$ cat src/rtl/al_word_loader.sv
// al_word_loader: executes single parameter-word loads for the auto-load
// sequencer; checks the header word, shifts data words into the config chain.
module al_word_loader #(
  parameter logic [5:0]        MAX_ADDR = 6'd33,
  parameter int                WORD_W   = 16,
  parameter int                RD_LAT   = 2,
  parameter logic [WORD_W-1:0] HDR_KEY  = 16'hA55A
) (
  input  logic              CLK,
  input  logic              RST_N,
  input  logic              AL_ENA,
  input  logic              EXECUTE,
  input  logic [5:0]        AL_CNT,
  input  logic              CLR_AL_DONE,
  input  logic [WORD_W-1:0] RD_DATA,
  output logic              RD_EN,
  output logic [5:0]        RD_ADDR,
  output logic              BUSY,
  output logic              AL_DONE,
  output logic              HDR_ERR,
  output logic              SER_DO,
  output logic              SER_EN,
  output logic              UPDATE,
  output logic [5:0]        REG_SEL
);

  typedef enum logic [2:0] {
    S_IDLE,
    S_RD,
    S_WAITD,
    S_SHIFT,
    S_UPD
  } state_t;

  localparam logic [2:0] LAT_INIT = 3'(RD_LAT);
  localparam logic [5:0] BITS     = 6'(WORD_W);

  state_t            state, state_d;
  logic [5:0]        addr, addr_d;
  logic [2:0]        lat, lat_d;
  logic [5:0]        bitcnt, bitcnt_d;
  logic [WORD_W-1:0] shreg, shreg_d;
  logic              rd_en, rd_en_d;
  logic              busy, busy_d;
  logic              al_done, al_done_d;
  logic              hdr_err, hdr_err_d;
  logic              ser_en, ser_en_d;
  logic              update, update_d;
  logic [5:0]        reg_sel, reg_sel_d;
  logic              set_done;
  logic              set_err;

  // Next-state and next-output logic for the load sequence.
  always_comb begin
    state_d   = state;
    addr_d    = addr;
    lat_d     = lat;
    bitcnt_d  = bitcnt;
    shreg_d   = shreg;
    rd_en_d   = rd_en;
    busy_d    = busy;
    ser_en_d  = ser_en;
    update_d  = update;
    reg_sel_d = reg_sel;
    set_done  = 1'b0;
    set_err   = 1'b0;

    unique case (state)
      S_IDLE: begin
        busy_d = 1'b0;
        if (EXECUTE && AL_ENA) begin
          addr_d  = AL_CNT;
          rd_en_d = 1'b1;
          busy_d  = 1'b1;
          lat_d   = LAT_INIT;
          state_d = S_RD;
        end
      end
      S_RD: begin
        rd_en_d = 1'b0;
        state_d = S_WAITD;
      end
      S_WAITD: begin
        if (lat == 3'd1) begin
          if (addr == 6'd0) begin
            if (RD_DATA != HDR_KEY) begin
              set_done = 1'b1;
              set_err  = 1'b1;
            end
            state_d = S_IDLE;
          end else begin
            shreg_d  = RD_DATA;
            ser_en_d = 1'b1;
            bitcnt_d = BITS;
            state_d  = S_SHIFT;
          end
        end else begin
          lat_d = lat - 3'd1;
        end
      end
      S_SHIFT: begin
        shreg_d = {shreg[WORD_W-2:0], 1'b0};
        if (bitcnt == 6'd1) begin
          ser_en_d  = 1'b0;
          update_d  = 1'b1;
          reg_sel_d = addr - 6'd1;
          state_d   = S_UPD;
        end else begin
          bitcnt_d = bitcnt - 6'd1;
        end
      end
      S_UPD: begin
        update_d = 1'b0;
        busy_d   = 1'b0;
        if (addr == MAX_ADDR) begin
          set_done = 1'b1;
        end
        state_d = S_IDLE;
      end
      default: begin
        state_d = S_IDLE;
      end
    endcase

    // Session end mid-load: drop everything, commit nothing.
    if (state != S_IDLE && !AL_ENA) begin
      state_d  = S_IDLE;
      rd_en_d  = 1'b0;
      ser_en_d = 1'b0;
      update_d = 1'b0;
      busy_d   = 1'b0;
      shreg_d  = '0;
      set_done = 1'b0;
      set_err  = 1'b0;
    end

    // Sticky flags; a clear beats a simultaneous set.
    al_done_d = CLR_AL_DONE ? 1'b0 : (al_done | set_done);
    hdr_err_d = CLR_AL_DONE ? 1'b0 : (hdr_err | set_err);
  end

  // State and output registers with synchronous reset.
  always_ff @(posedge CLK) begin
    if (!RST_N) begin
      state   <= S_IDLE;
      addr    <= '0;
      lat     <= '0;
      bitcnt  <= '0;
      shreg   <= '0;
      rd_en   <= 1'b0;
      busy    <= 1'b0;
      al_done <= 1'b0;
      hdr_err <= 1'b0;
      ser_en  <= 1'b0;
      update  <= 1'b0;
      reg_sel <= '0;
    end else begin
      state   <= state_d;
      addr    <= addr_d;
      lat     <= lat_d;
      bitcnt  <= bitcnt_d;
      shreg   <= shreg_d;
      rd_en   <= rd_en_d;
      busy    <= busy_d;
      al_done <= al_done_d;
      hdr_err <= hdr_err_d;
      ser_en  <= ser_en_d;
      update  <= update_d;
      reg_sel <= reg_sel_d;
    end
  end

  assign RD_EN   = rd_en;
  assign RD_ADDR = addr;
  assign BUSY    = busy;
  assign AL_DONE = al_done;
  assign HDR_ERR = hdr_err;
  assign SER_DO  = shreg[WORD_W-1];
  assign SER_EN  = ser_en;
  assign UPDATE  = update;
  assign REG_SEL = reg_sel;

endmodule

$ cat config.mk
export PLATFORM = ihp-sg13g2
export DESIGN_NAME = al_word_loader
export DESIGN_NICKNAME = d
export VERILOG_FILES = /design/src/rtl/al_word_loader.sv
export SDC_FILE = /design/constraint.sdc
export NUM_CORES = 1
export LEC_CHECK = 0
export BUFFER_PORTS_ARGS = -buffer_cell sg13g2_buf_2
export CORE_UTILIZATION = 55
export DETAILED_ROUTE_END_ITERATION = 6
export PLACE_DENSITY = 0.85
export SYNTH_ARGS = -nofsm -noshare
export SYNTH_HDL_FRONTEND = slang
export SYNTH_SLANG_ARGS = --single-unit
$ cat constraint.sdc
create_clock -name CLK -period 1.6 [get_ports CLK]
set_clock_uncertainty 0.1 [all_clocks]
set_input_delay 0.16 -clock CLK [delete_from_list [all_inputs] [get_ports CLK]]
set_output_delay 0.16 -clock CLK [all_outputs]
set_load 0.03 [all_outputs]
Word level (Yosys, flattened, before mapping)
Index checks and enable logic that the tools add are counted.
{"block": "op_classes", "n_bitwise": 3, "n_mux": 33, "reduce_logical": 22, "eq_ne": 14, "n_addsub": 3}
{"op": "16-bit two-way mux", "count": 2}
{"op": "16-bit one-hot mux with 2 select lines", "count": 1}
{"op": "6-bit two-way mux", "count": 3}
{"op": "16-bit inequality test, second input constant", "count": 1}
{"op": "3-bit two-way mux", "count": 5}
{"op": "1-bit two-way mux", "count": 13}
{"op": "2-bit inequality test, second input constant", "count": 6}
{"op": "3-bit one-hot mux with 4 select lines", "count": 1}
{"op": "6-bit one-hot mux with 2 select lines", "count": 1}
{"op": "6-bit by 1-bit subtractor with 6-bit output, second input constant", "count": 2}
{"op": "1-bit one-hot mux with 2 select lines", "count": 5}
{"op": "2-bit nonzero test", "count": 5}
{"op": "3-bit AND reduction", "count": 3}
{"op": "2-bit AND reduction", "count": 4}
{"op": "4-bit AND reduction", "count": 2}
{"op": "3-bit by 1-bit equality test with 1-bit output, second input constant", "count": 2}
{"op": "3-bit by 2-bit equality test with 1-bit output, second input constant", "count": 2}
{"op": "6-bit by 1-bit equality test with 1-bit output, second input constant", "count": 1}
{"op": "6-bit equality test, second input constant", "count": 1}
{"op": "6-bit zero test", "count": 1}
{"op": "3-bit one-hot mux with 2 select lines", "count": 1}
{"op": "2-bit OR reduction", "count": 2}
{"op": "3-bit equality test, second input constant", "count": 1}
{"op": "3-bit zero test", "count": 1}
{"op": "7 further kinds", "count": 9}
{"block": "totals", "input_bits": 27, "register_bits": 46, "word_cells": 87, "output_inout_bits": 19}

Longest topological paths before layout
Gate-level depths: netlist (run 1).
{"block": "logic_depth", "ltp_word": 7, "mapped_depth": 8, "mapped_depth_nobuf": 5}

Worst setup path after synthesis (run 1)
Ideal clock, no wire load.
{"block": "synth_path", "path_type": "register -> register", "startpoint": "register addr[0] (netlist: RD_ADDR[0])", "endpoint": "register shreg[3]", "setup_ns": 0.126, "required_ns": 1.374, "stages_incl_launch_ff": 8, "period_less_slack_ns": 1.286, "slack_ns": 0.314, "t_arrival_ns": 1.060, "cell_sequence": "dfrbpq_1 nor4_2 nand2_2 a21o_1 buf_4 buf_4 nor2_2 nor3_1"}
{"block": "synth_via", "elab_chain_len": 3}
{"element": "from (decl)", "line": "39", "rtl": "logic [5:0] addr, addr_d;"}
{"element": "from (signal assigned)", "line": "159", "rtl": "addr <= addr_d;"}
{"element": "6-bit zero test", "line": "85", "rtl": "if (addr == 6'd0) begin"}
{"element": "2-bit inequality test (no source line)"}
{"element": "3-bit AND reduction (no source line)"}
{"element": "to (signal assigned)", "line": "162", "rtl": "shreg <= shreg_d;"}
{"element": "to (decl)", "line": "42", "rtl": "logic [WORD_W-1:0] shreg, shreg_d;"}
Every way passes these cells.
A chain may end at the register's enable or synchronous reset.

Final worst setup path (run 1)
{"block": "layout_path", "startpoint": "register state[2]", "endpoint": "register shreg[3]"}
{"block": "layout_via", "elab_chain_len": 3}
{"element": "from (decl)", "line": "38", "rtl": "state_t state, state_d;"}
{"element": "from (signal assigned)", "line": "158", "rtl": "state <= state_d;"}
{"element": "3-bit by 2-bit equality test with 1-bit output / 3-bit nonzero test (equally long branches)", "line": "68, 126"}
{"element": "2-bit inequality test (no source line), or another cell as far along"}
{"element": "3-bit AND reduction (no source line) / 2-bit OR reduction (equally long branches)"}
Several ways; a longest one is shown, not always the timed one.

==> results of run 1 <==
-- path summary, 6_finish.rpt --
| kind | from | to | slack, ps | depth (start not counted) |
|---|---|---|---|---|
| hold reg to reg | SER_EN$_SDFFE_PP0P_ | SER_EN$_SDFFE_PP0P_ | 190 | 2 |
| setup / recovery | state[2]$_SDFFE_PP0P_ | shreg[3]$_SDFFE_PP0P_ | 200 | 6 |
| hold / removal | AL_CNT[1] | RD_ADDR[1]$_SDFFE_PN0P_ | 20 | 3 |
| setup reg to reg | state[2]$_SDFFE_PP0P_ | shreg[3]$_SDFFE_PP0P_ | 200 | 6 |
-- worst reg2reg max path: stages, from the launching register on --
cell and delay, ps:
dfrbpq_1 240, nand2b_1 180, nor3_2 160, a21o_1 250
buf_1 190, nor2_2 50, nor3_1 90
-- stage by stage --
stage / instances / setup WS, ps
2_1_floorplan: 320 / 314
3_3_place_gp: 369 / 260
3_5_place_dp: 369 / 217
4_1_cts: 384 / 204
5_1_grt: 384 / 89.3
6_report: 384 / 202
-- state kept, by name, summed over array words and instances (netlist names) --
name,flops
BUSY,1
state,3
RD_EN,1
SER_EN,1
UPDATE,1
bitcnt,6
HDR_ERR,1
RD_ADDR,6
lat,3
shreg,16
REG_SEL,6
AL_DONE,1
-- synthesized netlist by cell type --
master | n | area (um2)
dfrbpq_1 | 46 | 2250
nor2_1 | 37 | 269
a21oi_1 | 31 | 281
nand2_1 | 25 | 181
nor3_1 | 23 | 209
mux2_1 | 14 | 254
o21ai_1 | 11 | 99.8
inv_1 | 10 | 54.4
nor2_2 | 10 | 109
nor2b_1 | 9 | 81.6
nand2b_1 | 8 | 72.6
buf_1 | 7 | 50.8
nand4_1 | 5 | 54.4
and2_1 | 4 | 36.3
a21o_1 | 3 | 38.1
buf_4 | 3 | 43.5
nor4_1 | 3 | 32.7
nor4_2 | 3 | 65.3
xnor2_1 | 3 | 43.5
a22oi_1 | 2 | 21.7
buf_2 | 2 | 18.1
nand3_1 | 2 | 18.1
or2_1 | 2 | 18.1
or3_1 | 2 | 25.4
a21oi_2 | 1 | 14.5
a221oi_1 | 1 | 14.5
buf_8 | 1 | 23.6
inv_2 | 1 | 7.26
nand2_2 | 1 | 10.9
nor2b_2 | 1 | 12.7
nor3_2 | 1 | 16.3
or2_2 | 1 | 10.9
or4_1 | 1 | 14.5
tiehi | 1 | 7.26
-- kinds of logic (layout without fill, tap and decap cells) --
| family | count (synthesis) | in the layout | share of synthesized area [%] |
|---|---|---|---|
| other | 1 | 46 | 0.163 |
| AOI/OAI and AO/OA | 49 | 49 | 10.5 |
| xor gates and xnor gates | 3 | 3 | 0.976 |
| muxes | 14 | 14 | 5.69 |
| buffers and inverters | 24 | 88 | 4.43 |
| DFF | 46 | 46 | 50.5 |
| and+or+nand+nor | 138 | 138 | 27.7 |
-- layout make-up --
| cell class | count | share of cell area, % |
|---|---|---|
| multi-input combinational | 204 | 37.2 |
| clock inverter | 2 | 0.202 |
| tie | 46 | 6.19 |
| inverter | 11 | 1.14 |
| clock buffer | 9 | 2.42 |
| sequential | 46 | 41.8 |
| timing repair buffer | 66 | 11.1 |
-- power by group --
group	total [mW]	switching, mW	internal, mW
Sequential	1.59	0.0137	1.57
Combinational	0.166	0.0950	0.0711
Clock	0.460	0.250	0.211
-- per-layer routing --
| layer | routed length, um | vias up | share of wire, % | GRT usage [%] |
|---|---|---|---|---|
| Metal5 | 0 | - | 0 | 0 |
| Metal4 | 183 | 0 | 2.3 | 0 |
| Metal3 | 3390 | 38 | 42 | 10.6 |
| Metal2 | 4530 | 923 | 56 | 20.1 |
| Metal1 | - | 1150 | - | - |
==> results.toml, run 1 <==
[power]
peakVddDrop_uv = 3200
power.total_mw = 2.21
p_leak_nw = 173
power_density_nw_per_um2 = 410

[detailed_routing]
via_count = 2111
drt_iter0_markers = 138
first_pass_iters = 4
ant_nets = 0
route.detailed.drc = 0
wire_per_inst_um = 21.1
vias_per_cell = 5.50
routed_wl_mm = 8.10

[final_layout]
final_layout_size_suffix_gt1_share_pct = 19.3
antenna_cells = 0
regArea_um2 = 2250
area_delta_synth_final_pct = 20.9
stdcell_area_um2 = 5390
multi_input_area_um2 = 2000
nets = 411
utilization_pct = 69.1
final_cell_mix = "dfrbpq_1, tiehi, buf_2"
fillerInstances = 399

[clock_tree]
cts_setup_buffers = 0
cts-htree-levels = 3
post_cts_resized = 0
max-clock-path-buffers = 2
clock_latency_ps = 230
cts_tree = "done"
cts_sinks = 46
path_clk_slew_ps = 50
numCtsBuffers = 9
root_buffer = "buf_4"
cts-hold-fix-buffers = 4

[timing]
fmax_mhz = 715
drv_fanout = 0
hold_violations = 0
whs_ps = 15.7
slew_viol_final = 0
fin_setup_tns_ps = 0
worst_pin_slew_ps = 363
period_minus_slack_ps = 1400
slew_headroom_pct = 85.5
setup-violations-final = 0
rsz0062_at_grt = "no"
fin_crit_sh_pct = 87.4

[die]
die_w_um = 125
num_rows = 23
core_area_um2 = 7800
initial_utilization_pct = 57.2
dieArea_um2 = 15600
dieHeight_um = 125
tap_cells = 0
io-pin-count = 46

[critical_path]
crit_chain = "nand2b_1 > nor3_2 > a21o_1 > buf_1 > nor2_2 > nor3_1"
max_stage_delay_ps = 250
slowest_stage = "a21o_1"
cp-end-kind = "flip-flop"
cp-start-kind = "flip-flop"
cp.buffers_inverters = 1
crit_fanout = 7
cp.required_ps = 1600
crit_family = "simple AND/OR/NAND/NOR gates"
arrival_ps = 1390
crit_type = "flip-flop to flip-flop"

[synth]
yosysWarningCount = 1
synth_seq_cells = 46
synth_cells = 275
avgSynthCellArea_um2 = 16.2
netlist_area_um2 = 4460
synth_cell_types = 34
yosysSeqAreaShare_pct = 50.5

[global_route]
grt_max_degree = 9
grt_usage_pct = 7.37
antenna_found_initial = 0
grt_pass1_vias = 2184
overflow = 0
grt_first_pass_wirelength_mm = 12.9

[place]
port_buffers = 45
globalplace.congestion = 0.493
dp_hpwl_mm = 6.40
place_area_um2 = 5190

[run]
drv_cap = 0

[status]
outcome = "completed"

[worst_hold_path]
holdCritPathClass = "primary input to flip-flop"
(Power assumes the default switching activity.)
==> run 2: changes to the inputs <==
Settings changed: RECOVER_POWER from default to 50, SLEW_MARGIN from default to 20.
==> run 2 against run 1 <==
Effect of this change: utilization is 0.58 points lower; first-iteration DRC count is 8.7% lower; highest routed layer is now Metal5; clock-buffer cell count stayed put; sequential power hardly changed; design area is 0.84% lower; critical path depth is 1 higher; via count is 0.85% higher; die area stayed put; fmax is 0.33% lower.
==> results.toml, run 2 (synthesized netlist as in run 1, its figures left out) <==
[power]
seq_power_share_pct = 71.8
sw_frac_of_total_pct = 16.1
power.total_mw = 2.21
p_leak_nw = 173
peakVddDrop_uv = 3280
p_int_mw = 1.85
power_density_nw_per_um2 = 413
power_frac_clock_pct = 20.8
combPwrFrac_pct = 7.4
netSwitchingPower_mw = 0.356

[clock_tree]
cts-htree-levels = 3
max-clock-path-buffers = 2
cts_tree = "done"
root_buffer = "buf_4"
numCtsBuffers = 9
path_clk_slew_ps = 50
clock_latency_ps = 230
cts_sinks = 46
cts_setup_buffers = 0

[critical_path]
crit_fanout = 7
r2r_slack_ps = 210
cp-end-kind = "flip-flop"
r2r_cells = 6
arrival_ps = 1400
cp.required_ps = 1600
crit_type = "primary input to flip-flop"
cp-start-kind = "primary input"

[place]
place_area_um2 = 5190
post-place-ws_ps = 217
dp_hpwl_mm = 6.40
placed_cells = 369
port_buffers = 45
globalplace.congestion = 0.493

[die]
die_w_um = 125
core_area_um2 = 7800
tap_cells = 0
dieArea_um2 = 15600
num_rows = 23
io-pin-count = 46
dieHeight_um = 125
initial_utilization_pct = 57.2

[detailed_routing]
vias_per_cell = 5.54
dr_wl_metal4_um = 244
route.metal3.wl_mm = 3.37
first_pass_iters = 4
via_count = 2129
highest_layer = "Metal5"
ant_nets = 0
wire_per_inst_um = 21.0
routed_wl_mm = 8.08
route.detailed.drc = 0
drt_iter0_markers = 126
wl_metal2_mm = 4.44

[final_layout]
final_layout_size_suffix_gt1_share_pct = 14.1
largest-register = "shreg"
area_delta_synth_final_pct = 19.8
largest_reg_flops = 16
utilization_pct = 68.5
final_cell_mix = "dfrbpq_1, tiehi, nor2_1"
antenna_cells = 0
stdcell_area_um2 = 5350
nets = 411
fillerInstances = 410
fin_cells = 384

[global_route]
grt_max_degree = 9
grt_pass1_vias = 2184
antenna_found_initial = 0
grt_usage_pct = 7.37
grt_first_pass_wirelength_mm = 12.9
overflow = 0

[timing]
slew_viol_final = 0
fmax_mhz = 713
setup-violations-final = 0
fin_setup_tns_ps = 0
drv_fanout = 0
hold_violations = 0
slew_headroom_pct = 85.5
rsz0062_at_grt = "no"
whs_ps = 15.8
fin_ws_ps = 197
period_minus_slack_ps = 1400
worst_pin_slew_ps = 363
fin_crit_sh_pct = 87.7

[worst_hold_path]
holdPathStages = 3
holdCritPathClass = "primary input to flip-flop"

[status]
outcome = "completed"

[run]
drv_cap = 0
-- run 2: worst max-delay path, stage by stage --
cell	delay, ps
dlygate4sd3_1	340
buf_2	100
nor2b_1	160
nand3_1	230
inv_1	220
nand2_1	110
a21oi_1	80
-- run 2: power groups by stage --
| stage | clock (mW) | sequential [mW] | combinational [mW] |
|---|---|---|---|
| after detailed placement | 0 | 1.61 | 0.157 |
| after floorplan | 0 | 1.61 | 0.0942 |
| after global routing | 0.514 | 1.58 | 0.181 |
| final | 0.458 | 1.59 | 0.164 |
| after global placement | 0 | 1.60 | 0.154 |
| after CTS | 0.470 | 1.58 | 0.164 |
-- run 2: area by class of cell --
type | count | area (um2) | area share [%]
flip-flops and latches | 46 | 2250 | 42.1
multi-input cells | 204 | 1990 | 37.3
repair buffers | 66 | 564 | 10.5
tie cells | 46 | 334 | 6.24
clock buffers | 9 | 131 | 2.44
inverters | 11 | 61.7 | 1.15
clock inverters | 2 | 10.9 | 0.204
-- run 2: routing by layer --
metal,up-vias,global-route usage (%)
Metal1,1149,-
Metal5,-,0
Metal4,2,0
Metal2,923,20.1
Metal3,55,10.6
-- run 2: repair_timing --
action,4_1_cts,5_1_grt
endpoints found under the hold margin,4,0
hold buffers,4,0
gates resized for setup,0,0
-- run 2: worst paths after layout --
path	from	endpoint
worst max register to register	state[2]$_SDFFE_PP0P_	shreg[3]$_SDFFE_PP0P_
worst min register to register	SER_EN$_SDFFE_PP0P_	SER_EN$_SDFFE_PP0P_
worst min-delay path	AL_CNT[5]	RD_ADDR[5]$_SDFFE_PN0P_
worst max-delay path	AL_ENA	RD_ADDR[2]$_SDFFE_PN0P_
==> run 3: changes to the inputs <==
Settings changed: CORE_ASPECT_RATIO from default to 1.5.
==> run 3 against run 2 <==
Effect of this change: worst hold slack got worse by 3.4 ps; fmax increased by 0.23%; combinational power about the same; power about the same; flip-flop and latch count unchanged; critical path depth decreased by 2; global-route usage increased by 0.33 points; highest routed layer is now Metal4; sequential share of layout area decreased by 0.51 points; sequential power about the same; wire length increased by 3.3%.
==> results.toml, run 3 (synthesized netlist as in run 1, its figures left out) <==
[final_layout]
final_layout_size_suffix_gt1_share_pct = 13.9
final_cell_mix = "dfrbpq_1, tiehi, nor2_1, buf_1, a21oi_1"
antenna_cells = 0
nets = 415
fin_cells = 388
utilization_pct = 70.1
area_delta_synth_final_pct = 21.3
fillerInstances = 406
largest_reg_flops = 16
largest-register = "shreg"

[global_route]
use_metal3_pct = 9.52
grt_usage_pct = 7.70
busiest_layer = "Metal2"
grt_use_metal4_pct = 0
antenna_found_initial = 0
grt_util_metal2_pct = 23.2
grt_first_pass_wirelength_mm = 13.6
grt_pass1_vias = 2154
overflow = 0
grt_max_degree = 9

[critical_path]
r2r_start = "bitcnt[3]$_SDFFE_PN0P_"
cp-start-kind = "flip-flop"
r2r_cells = 5
cp.buffers_inverters = 1
crit_chain = "nor4_2 > nand4_1 > buf_1 > nor3_1 > nor3_1"
crit_type = "flip-flop to flip-flop"
cp-end-kind = "flip-flop"
crit_fanout = 5
crit_family = "simple AND/OR/NAND/NOR gates"
slowest_stage = "nand4_1"
r2r_slack_ps = 200
cp.required_ps = 1600
max_stage_delay_ps = 330
cp_common_cell = "nor3_1"
r2r-end = "REG_SEL[3]$_SDFFE_PN0P_"
arrival_ps = 1400

[place]
dp_hpwl_mm = 6.73
placed_cells = 370
globalplace.congestion = 0.494
port_buffers = 45

[timing]
worst_pin_slew_ps = 349
drv_fanout = 0
fin_crit_sh_pct = 87.5
fin_setup_tns_ps = 0
slew_headroom_pct = 86.1
hold_violations = 0
period_minus_slack_ps = 1400
rsz0062_at_grt = "no"
slew_viol_final = 0
fmax_mhz = 714
setup-violations-final = 0

[die]
initial_utilization_pct = 57.8
tap_cells = 0
dieHeight_um = 145
dieArea_um2 = 15800
die_w_um = 109
num_rows = 28
core_area_um2 = 7720
io-pin-count = 46

[power]
p_leak_nw = 163
peakVddDrop_uv = 5450
power_density_nw_per_um2 = 408

[detailed_routing]
wire_per_inst_um = 21.5
routed_wl_mm = 8.35
vias_per_cell = 5.57
ant_nets = 0
via_count = 2160
route.detailed.drc = 0
first_pass_iters = 4
drt_iter0_markers = 116

[worst_hold_path]
min-delay-start = "AL_CNT[4]"
whs_endpoint = "RD_ADDR[4]$_SDFFE_PN0P_"
holdCritPathClass = "primary input to flip-flop"
holdPathStages = 3

[clock_tree]
root_buffer = "buf_4"
clock_latency_ps = 230
cts_tree = "done"
path_clk_slew_ps = 40
cts-htree-levels = 3
numCtsBuffers = 9
max-clock-path-buffers = 2
cts_sinks = 46

[run]
drv_cap = 0

[status]
outcome = "completed"
==> run 3: power by group <==
group          total (mW)  switching, mW  internal (mW)
clock               0.455          0.244          0.210
sequential           1.59         0.0132           1.57
combinational       0.167         0.0933         0.0735
total                2.21          0.350           1.86
==> run 3: layout make-up <==
cell class	instances	area, um2	area share, %
clock buffers	9	131	2.41
clock inverters	2	10.9	0.201
inverters	11	61.7	1.14
multi-input cells	204	2000	37.0
flip-flops and latches	46	2250	41.6
tie cells	46	334	6.17
repair buffers	70	619	11.4
==> run 3: how the worst max path moves through the flow <==
| stage | start | to | slack (ps) | depth (start not counted) |
|---|---|---|---|---|
| 6_report | bitcnt[3]$_SDFFE_PN0P_ | REG_SEL[3]$_SDFFE_PN0P_ | 200 | 5 |
| 5_1_grt | bitcnt[3]$_SDFFE_PN0P_ | REG_SEL[3]$_SDFFE_PN0P_ | 80 | 5 |
| 4_1_cts | bitcnt[2]$_SDFFE_PN0P_ | REG_SEL[3]$_SDFFE_PN0P_ | 210 | 5 |
| 3_5_place_dp | bitcnt[2]$_SDFFE_PN0P_ | REG_SEL[3]$_SDFFE_PN0P_ | 220 | 5 |
| 3_3_place_gp | bitcnt[2]$_SDFFE_PN0P_ | REG_SEL[3]$_SDFFE_PN0P_ | 250 | 5 |
| 2_1_floorplan | RD_ADDR[0]$_SDFFE_PN0P_ | shreg[3]$_SDFFE_PP0P_ | 310 | 7 |
==> run 3: repair_timing <==
action                                  in CTS  in global routing
endpoints found under the setup margin       0                  0
hold endpoints to repair                     4                  4
resized for setup                            0                  0
hold buffers                                 4                  3
setup buffers                                0                  0
==> run 3: tightest hold or removal path, delay by kind of cell <==
family	cells	cell delay [ps]
compound gates	1	50
simple gates	1	30
buf+inv	1	60
==> run 3: per-layer routing <==
metal | routed length (um) | part of all wire, %
Metal5 | 0 | 0
Metal4 | 367 | 4.4
Metal3 | 3050 | 37
Metal2 | 4930 | 59
==> run 3: through the flow <==
| stage | instance area, um2 | power [mW] | hold WS (ps) | setup slack, ps |
|---|---|---|---|---|
| 2_1_floorplan | 4790 | 1.70 | 144 | 314 |
| 3_3_place_gp | 5190 | 1.76 | 176 | 246 |
| 3_5_place_dp | 5190 | 1.76 | 193 | 223 |
| 4_1_cts | 5400 | 2.22 | 1.26 | 207 |
| 5_1_grt | 5410 | 2.29 | 3.72 | 76.1 |
| 6_report | 5410 | 2.21 | 12.4 | 200 |
